<file path="src/rtl/riscv_pkg.sv">
// Shared RISC-V core definitions: default widths and the writeback result
// source encoding used by the result select and the register file.
package riscv_pkg;

  localparam int unsigned XLEN_DEF          = 32;
  localparam int unsigned REG_ADDR_W_DEF    = 5;
  localparam int unsigned RESULT_SRC_W      = 2;
  localparam int unsigned WB_COUNT_W        = 32;

  // Writeback result source; RES_RSVD selects zero.
  typedef enum logic [RESULT_SRC_W-1:0] {
    RES_ALU  = 2'b00,
    RES_MEM  = 2'b01,
    RES_PC4  = 2'b10,
    RES_RSVD = 2'b11
  } result_src_e;

endpackage : riscv_pkg

</file>
<file path="src/rtl/result_mux.sv">
// Writeback result select (pure combinational).
// Ports:
//   result_src_i  - result source select (result_src_e encoding)
//   alu_result_i  - ALU result candidate
//   read_data_i   - load data candidate
//   pc_plus4_i    - PC+4 (link) candidate
//   result_o      - selected value, zero for the reserved encoding
module result_mux
  import riscv_pkg::*;
#(
  parameter int unsigned DATA_WIDTH = XLEN_DEF
) (
  input  logic [RESULT_SRC_W-1:0] result_src_i,
  input  logic [DATA_WIDTH-1:0]   alu_result_i,
  input  logic [DATA_WIDTH-1:0]   read_data_i,
  input  logic [DATA_WIDTH-1:0]   pc_plus4_i,
  output logic [DATA_WIDTH-1:0]   result_o
);

  always_comb begin
    result_o = '0;
    unique case (result_src_e'(result_src_i))
      RES_ALU:  result_o = alu_result_i;
      RES_MEM:  result_o = read_data_i;
      RES_PC4:  result_o = pc_plus4_i;
      RES_RSVD: result_o = '0;
      default:  result_o = '0;
    endcase
  end

endmodule : result_mux

</file>
<file path="src/rtl/writeback_regfile.sv">
// Writeback stage plus integer register file: selects the writeback result,
// commits it into a flop array, and serves two decode read ports with
// write-first bypass and a bypass-free debug read port. Counts commits.
// Ports:
//   clk, rst_n            - clock, async active-low reset (clears array/count)
//   RegWriteW, RdW        - writeback enable and destination (x0 ignored)
//   ResultSrcW            - result select: ALU / load / PC+4 / zero
//   ALUResultW, ReadDataW, PCPlus4W - result candidates
//   ResultW               - selected writeback value (combinational)
//   Rs1D, Rs2D / RD1D, RD2D - decode read ports (combinational, bypassed)
//   DbgAddr / DbgData     - debug read port (array contents only)
//   WbCount               - committed write counter, wraps
module writeback_regfile
  import riscv_pkg::*;
#(
  parameter int unsigned DATA_WIDTH             = XLEN_DEF,
  parameter int unsigned REG_FILE_ADDRESS_WIDTH = REG_ADDR_W_DEF
) (
  input  logic                              clk,
  input  logic                              rst_n,
  input  logic                              RegWriteW,
  input  logic [RESULT_SRC_W-1:0]           ResultSrcW,
  input  logic [DATA_WIDTH-1:0]             ALUResultW,
  input  logic [DATA_WIDTH-1:0]             ReadDataW,
  input  logic [DATA_WIDTH-1:0]             PCPlus4W,
  input  logic [REG_FILE_ADDRESS_WIDTH-1:0] RdW,
  input  logic [REG_FILE_ADDRESS_WIDTH-1:0] Rs1D,
  input  logic [REG_FILE_ADDRESS_WIDTH-1:0] Rs2D,
  output logic [DATA_WIDTH-1:0]             RD1D,
  output logic [DATA_WIDTH-1:0]             RD2D,
  output logic [DATA_WIDTH-1:0]             ResultW,
  input  logic [REG_FILE_ADDRESS_WIDTH-1:0] DbgAddr,
  output logic [DATA_WIDTH-1:0]             DbgData,
  output logic [WB_COUNT_W-1:0]             WbCount
);

  localparam int unsigned NUM_REGS = 1 << REG_FILE_ADDRESS_WIDTH;

  logic [DATA_WIDTH-1:0] regs_q [NUM_REGS];
  logic [WB_COUNT_W-1:0] wb_count_q;
  logic [WB_COUNT_W-1:0] wb_count_d;
  logic                  commit_c;

  // Result selection lives in its own combinational block.
  result_mux #(
    .DATA_WIDTH (DATA_WIDTH)
  ) u_result_mux (
    .result_src_i (ResultSrcW),
    .alu_result_i (ALUResultW),
    .read_data_i  (ReadDataW),
    .pc_plus4_i   (PCPlus4W),
    .result_o     (ResultW)
  );

  // Writes to x0 are dropped entirely, including from the counter.
  assign commit_c   = RegWriteW && (RdW != '0);
  assign wb_count_d = commit_c ? wb_count_q + WB_COUNT_W'(1) : wb_count_q;

  // Register array and commit counter; entry 0 is reset and never written.
  always_ff @(posedge clk or negedge rst_n) begin
    if (!rst_n) begin
      for (int i = 0; i < int'(NUM_REGS); i++) begin
        regs_q[i] <= '0;
      end
      wb_count_q <= '0;
    end else begin
      if (commit_c) begin
        regs_q[RdW] <= ResultW;
      end
      wb_count_q <= wb_count_d;
    end
  end

  // Decode reads: write-first bypass, also active while in reset so an
  // in-flight result still reaches decode.
  always_comb begin
    RD1D = '0;
    RD2D = '0;
    if (Rs1D != '0) begin
      RD1D = (commit_c && (RdW == Rs1D)) ? ResultW : regs_q[Rs1D];
    end
    if (Rs2D != '0) begin
      RD2D = (commit_c && (RdW == Rs2D)) ? ResultW : regs_q[Rs2D];
    end
  end

  // Debug read sees stored contents only.
  assign DbgData = (DbgAddr == '0) ? '0 : regs_q[DbgAddr];
  assign WbCount = wb_count_q;

endmodule : writeback_regfile
</file>
<file path="config.mk">
export PLATFORM = ihp-sg13g2
export DESIGN_NAME = writeback_regfile
export DESIGN_NICKNAME = d
export VERILOG_FILES = /design/src/rtl/riscv_pkg.sv /design/src/rtl/result_mux.sv /design/src/rtl/writeback_regfile.sv
export SDC_FILE = /design/constraint.sdc
export NUM_CORES = 2
export LEC_CHECK = 0
export ABC_CLOCK_PERIOD_IN_PS = 2700
export BUFFER_PORTS_ARGS = -buffer_cell sg13g2_buf_2
export CAP_MARGIN = 20
export CORE_UTILIZATION = 23
export CTS_BUF_LIST = sg13g2_buf_2
export DETAILED_ROUTE_END_ITERATION = 7
export PLACE_DENSITY = 0.44
export SKIP_CTS_REPAIR_TIMING = 1
export SLEW_MARGIN = 20
export SYNTH_ARGS = -nofsm -noshare
export SYNTH_HDL_FRONTEND = slang
export SYNTH_HIERARCHICAL = 1
export SYNTH_SLANG_ARGS = --single-unit
</file>
<file path="constraint.sdc">
create_clock -name clk -period 2.7 [get_ports clk]
set_clock_uncertainty 0.2 [all_clocks]
set_input_delay 0.675 -clock clk [delete_from_list [all_inputs] [get_ports clk]]
set_output_delay 0.675 -clock clk [all_outputs]
set_load 0.005 [all_outputs]
</file>
# [After elaboration in Yosys (flattened, before gate mapping)]
# Index checks and enable logic that the tools add are counted.
[op_classes] n_mux=18 magnitude_cmp=5 n_eq_ne=5 reduce_logical=9 n_bitwise=4 n_addsub=1
[ops] operator="$bwmux W1024" count=1
[ops] operator="$bmux W32 S5" count=3
[ops] operator="$mux W32" count=12
[ops] operator="$demux W32 S5" count=1
[ops] operator="$pmux W32 S4" count=1
[ops] operator="$add A32 B1 Y32 const B" count=1
[ops] operator="$ge A6 B6 Y1 const B" count=4
[ops] operator="$not A5 Y6" count=4
[ops] operator="$reduce_bool A5 Y1" count=3
[ops] operator="$eq A5 B5 Y1" count=2
[ops] operator="$lt A6 B1 Y1 const B" count=1
[ops] operator="$logic_not A5 Y1" count=1
[ops] operator="$eq A2 B2 Y1 const B" count=2
[ops] operator="$logic_and A1 B1 Y1" count=4
[ops] operator="$eq A2 B1 Y1 const B" count=1
[ops] operator="$logic_not A2 Y1" count=1
[word_totals] output_inout_bits=160 register_bits=1056 elab_cells=75

# [Logic depth before layout (Yosys ltp)]
[depth] ltp_word=6 mapped_depth=9 mapped_depth_nobuf=5

# [Modules after synthesis]
# Netlist, hierarchy kept.
[by_module_without_submodules] module="writeback_regfile" cells_each=4650 n_inst=1 seq_area_each_um2=50164.5 area_each_um2=115185.7
[by_module_without_submodules] module="result_mux" cells_each=107 n_inst=1 seq_area_each_um2=0.0 area_each_um2=1711.0

# [Worst setup path after synthesis]
# Ideal clock, no wire load.
[synth_path] path_type="input to output" start="input port DbgAddr[0]" end="output port DbgData[10]" t_required_ns=1.825 slack_ns=0.111 n_path_buf=3 arrival_time_ns=1.714 path_stages=6 cell_sequence="buf_2 > buf_4 > buf_2 > mux4_1 > mux4_1 > mux2_1"
[synth_via] elab_chain_cells=5
[synth_rtl] item="start, declared" line_no="writeback_regfile.sv:32" rtl="input logic [REG_FILE_ADDRESS_WIDTH-1:0] DbgAddr,"
[synth_rtl] item="$not A5 Y6 (implied by the code)" line_no="writeback_regfile.sv:88" rtl="assign DbgData = (DbgAddr == '0) ? '0 : regs_q[DbgAddr];"
[synth_rtl] item="$bmux W32 S5" line_no="writeback_regfile.sv:88"
[synth_rtl] item="$mux W32 (implied by the code) (2 in a row)" line_no="writeback_regfile.sv:88"
[synth_rtl] item="$mux W32 (*)" line_no="writeback_regfile.sv:88"
[synth_rtl] item="end, declared" line_no="writeback_regfile.sv:33" rtl="output logic [DATA_WIDTH-1:0] DbgData,"
# Mark *: on every way between the ends. The rest lies on a longest branch, timed or not. The select of a mux whose other input is x is not followed.

# [Worst setup path after layout]
[layout_path] start="input port Rs1D[0]" end="output port RD1D[7]"
[layout_via] elab_chain_cells=6
[layout_rtl] item="start, declared" line_no="writeback_regfile.sv:27" rtl="input logic [REG_FILE_ADDRESS_WIDTH-1:0] Rs1D,"
[layout_rtl] item="$not A5 Y6 (implied by the code)" line_no="writeback_regfile.sv:80" rtl="RD1D = (commit_c && (RdW == Rs1D)) ? ResultW : regs_q[Rs1D];"
[layout_rtl] item="$bmux W32 S5" line_no="writeback_regfile.sv:80"
[layout_rtl] item="$mux W32 (implied by the code) (2 in a row)" line_no="writeback_regfile.sv:80"
[layout_rtl] item="$mux W32" line_no="writeback_regfile.sv:80"
[layout_rtl] item="$mux W32 (*)" line_no="writeback_regfile.sv:79" rtl="if (Rs1D != '0) begin"
[layout_rtl] item="end, declared" line_no="writeback_regfile.sv:29" rtl="output logic [DATA_WIDTH-1:0] RD1D,"
# Marked as above.

==> run_results.csv <==
group,metric,value,unit
run_status,status,"complete, but fails checks",
run_status,violations,"max-fanout violations, negative setup slack",
critical_path,crit-reg2reg-capture,"regs_q[412]",
timing,finalSetupViolCount,102,
power,finalPower,43030,uW
yosys,ys_warn_count,4,
power,seqPwrFrac,61.3,%
hold_path,hold_start,"WbCount[31]",
clock_tree,clk_pin_slew,0.05,ns
timing,min_period,3.284,ns
timing,setup_slack,-0.5836,ns
critical_path,cp_cell_sequence,"buf_2 > buf_8 > buf_1 > buf_1 > mux4_1 > nor3_1 > a221oi_1 > nand3b_1 > o21ai_1 > buf_2",
yosys,ys_types,35,
critical_path,crit_path_end_kind,"output pin",
timing,rsz0062_at_grt,"yes",
route,dr_total_vias,48826,
power,p_leak,23.82,uW
floorplanning,num_io_pins,281,
timing,fin_tns_setup,-26.33,ns
route,drc,0,
timing,final-hold-violation-count,0,
critical_path,ff2ff_setup_slack,-0.42,ns
timing,finalMaxSlewViolations,0,
route,drt_iter0_markers,3160,
critical_path,critPathKind,"input pin to output pin",
route,metal3_length,183.5,mm
route,wl,389.8,mm
global_route,metal3_usage,14.78,%
final_layout,fillers,33042,
floorplanning,row_count,188,
power,swShare,23.47,%
global_route,gr-usage-metal4,0.2567,%
critical_path,cp_slowest_cell,"o21ai_1",
route,metal4_length,12.34,mm
timing,hold_ws,0.09075,ns
hold_path,whs_endpoint,"WbCount[31]",
global_route,grt_max_degree,17,
yosys,synthFlopType,"dfrbpq_1",
global_route,grt.metal2_usage,19.47,%
yosys,ys_ff_latch,1024,
yosys,synthCells,4757,
route,vias_per_cell,7.364,
floorplanning,well_tap_count,0,
floorplanning,core_area,0.5062,mm^2
yosys,synth_area,0.1169,mm^2
power,p_comb_share,21.3,%
clock_tree,cts_tree,"done",
global_route,grt_pass1_vias,50791,
route,wire_per_inst,58.79,um
final_layout,final_util,27.95,%
clock_tree,htree_levels,6,
final_layout,instances_no_fill,6630,
yosys,synth_fp_nets,4878,
critical_path,reg2reg_from,"regs_q[412]",
critical_path,ff2ff_path_depth,37,
global_route,track_usage,8.539,%
clock_tree,clk_path_buf_depth,4,
clock_tree,clock_tree.root_cell,"buf_2",
final_layout,drive_gt1_share,31.70,%
floorplanning,die_x,747.9,um
clock_tree,cts_sinks,1024,
critical_path,crit_path_max_fanout,8,
power,peakVddDrop,10.26,mV
timing,min_period_over_period,121.6,%
critical_path,required,1.82,ns
global_route,busiest_layer,"Metal2",
final_layout,area_growth,21.03,%
place,hpwlAfterDp,293.6,mm
route,first_pass_iters,5,
timing,worstMarginPinSlew,0.5264,ns
route,ant_nets,0,
global_route,antenna_found_initial,22,
flow_run,drv_cap,0,
yosys,ys_seq_area_share,42.91,%
power,p_clk_share,17.4,%
timing,fmax,304.5,MHz
critical_path,startpoint,"Rs1D[0]",
timing,slew-limit-headroom,79.00,%
floorplanning,die_area,0.5594,mm^2
clock_tree,insertion_delay,0.99,ns
global_route,grt_pass1_wl,516.1,mm
final_layout,final_cell_mix,"mux2_1 (1210), buf_2 (866), buf_1 (826), mux4_1 (733), dfrbpq_2 (539)",
global_route,globalRouteOverflowTotal,0,
route,metal2Wirelength,193.9,mm
hold_path,hold_depth,1,
critical_path,slowest_delay,0.39,ns
power,p_per_area,304.1,mW/mm^2
critical_path,crit_arrival,2.41,ns
place,dp.cells,5817,
place,place_congestion,0.4642,
final_layout,final_common_cell,"mux2_1",
clock_tree,cts_buffers,344,
final_layout,fin_nets,6601,
floorplanning,initial_core_util,23.09,%
yosys,synth_area_per_cell,24.57,um^2
timing,drv_fanout,1,
critical_path,start_kind,"input pin",
floorplanning,die_h,747.9,um
hold_path,hp-class,"register to register",
power,p_int,32910,uW
power,power_switching,10100,uW
place,io_buffers,280,
flip-flops by register name, indices dropped and copies added, names as in the netlist:
name and cells:
WbCount 32, regs_q 992
stage by stage:
stage / worst slack [ns] / area [um^2]
6_report: -0.5836 / 141500
4_1_cts: -0.9613 / 136700
3_5_place_dp: -0.9549 / 132700
3_3_place_gp: -0.6987 / 132600
2_1_floorplan: 0.1106 / 116900
5_1_grt: -0.9096 / 141500
per-layer routing:
layer | part of all wire (%) | vias to the layer above
Metal4 | 3.2 | 14
Metal5 | 0.024 | -
Metal3 | 47 | 1165
Metal1 | - | 23245
Metal2 | 50 | 24402
cell type report:
type	instances	area (um^2)	share of cell area (%)
repair buffers	1979	25290	17.87
multi-input cells	3039	60430	42.71
clock buffers	365	3311	2.340
inverters	92	528.0	0.3732
flip-flops and latches	1024	51140	36.15
diodes	3	16.33	0.01154
clock inverters	128	771.1	0.5450
worst max path at each step:
| stage | to |
|---|---|
| 2_1_floorplan | DbgData[10] |
| 3_3_place_gp | RD1D[4] |
| 3_5_place_dp | RD2D[4] |
| 4_1_cts | RD2D[4] |
| 5_1_grt | RD1D[4] |
| 6_report | RD1D[7] |
critical path: cells and delay by family:
family | cells | cell delay, ns
muxes | 1 | 0.13
AOI/OAI and AO/OA | 2 | 0.50
buffers and inverters | 5 | 0.93
and+or+nand+nor | 2 | 0.16
power by group through the flow:
stage / combinational (uW) / clock (uW) / sequential, uW
3_5_place_dp: 8520 / 0 / 26400
3_3_place_gp: 8530 / 0 / 26300
2_1_floorplan: 5710 / 0 / 25500
4_1_cts: 8570 / 7270 / 26100
6_report: 9160 / 7470 / 26400
5_1_grt: 9790 / 8120 / 26600
cells by family (layout without fill, tap and decap cells):
family                 Yosys count  after routing  synth area share [%]
AO/OA/AOI/OAI                  261            261                 2.367
XOR/XNOR                        41             41                0.5091
buffers and inverters          694           2564                 5.608
flip-flops                    1024           1024                 42.91
multiplexers                  1955           1955                 42.86
other                            0              3                     0
AND/OR/NAND/NOR                782            782                 5.743
synth_stat cells (2+ instances only):
cell	number	area [um^2]
buf_1	198	1437
nor4_1	4	43.55
nor2b_1	53	480.8
o21ai_1	84	762.0
nor3_1	20	181.4
buf_16	5	226.8
buf_4	101	1466
nand4_1	38	413.7
inv_2	2	14.52
buf_8	15	353.8
and3_1	2	25.40
dfrbpq_1	1024	50160
or3_1	2	25.40
buf_2	283	2567
nand3_1	189	1715
a21oi_1	45	408.2
inv_1	90	489.9
or2_1	6	54.43
and2_1	8	72.58
nand2b_1	149	1352
nor2_1	41	297.6
mux2_1	1222	22170
nand3b_1	6	76.20
a221oi_1	44	638.7
a22oi_1	86	933.0
xor2_1	12	174.2
mux4_1	733	27930
xnor2_1	29	420.9
and4_1	2	29.03
and4_2	2	32.66
a21o_1	2	25.40
nand2_1	257	1865
Note: power is estimated with default switching activity, not from simulation.
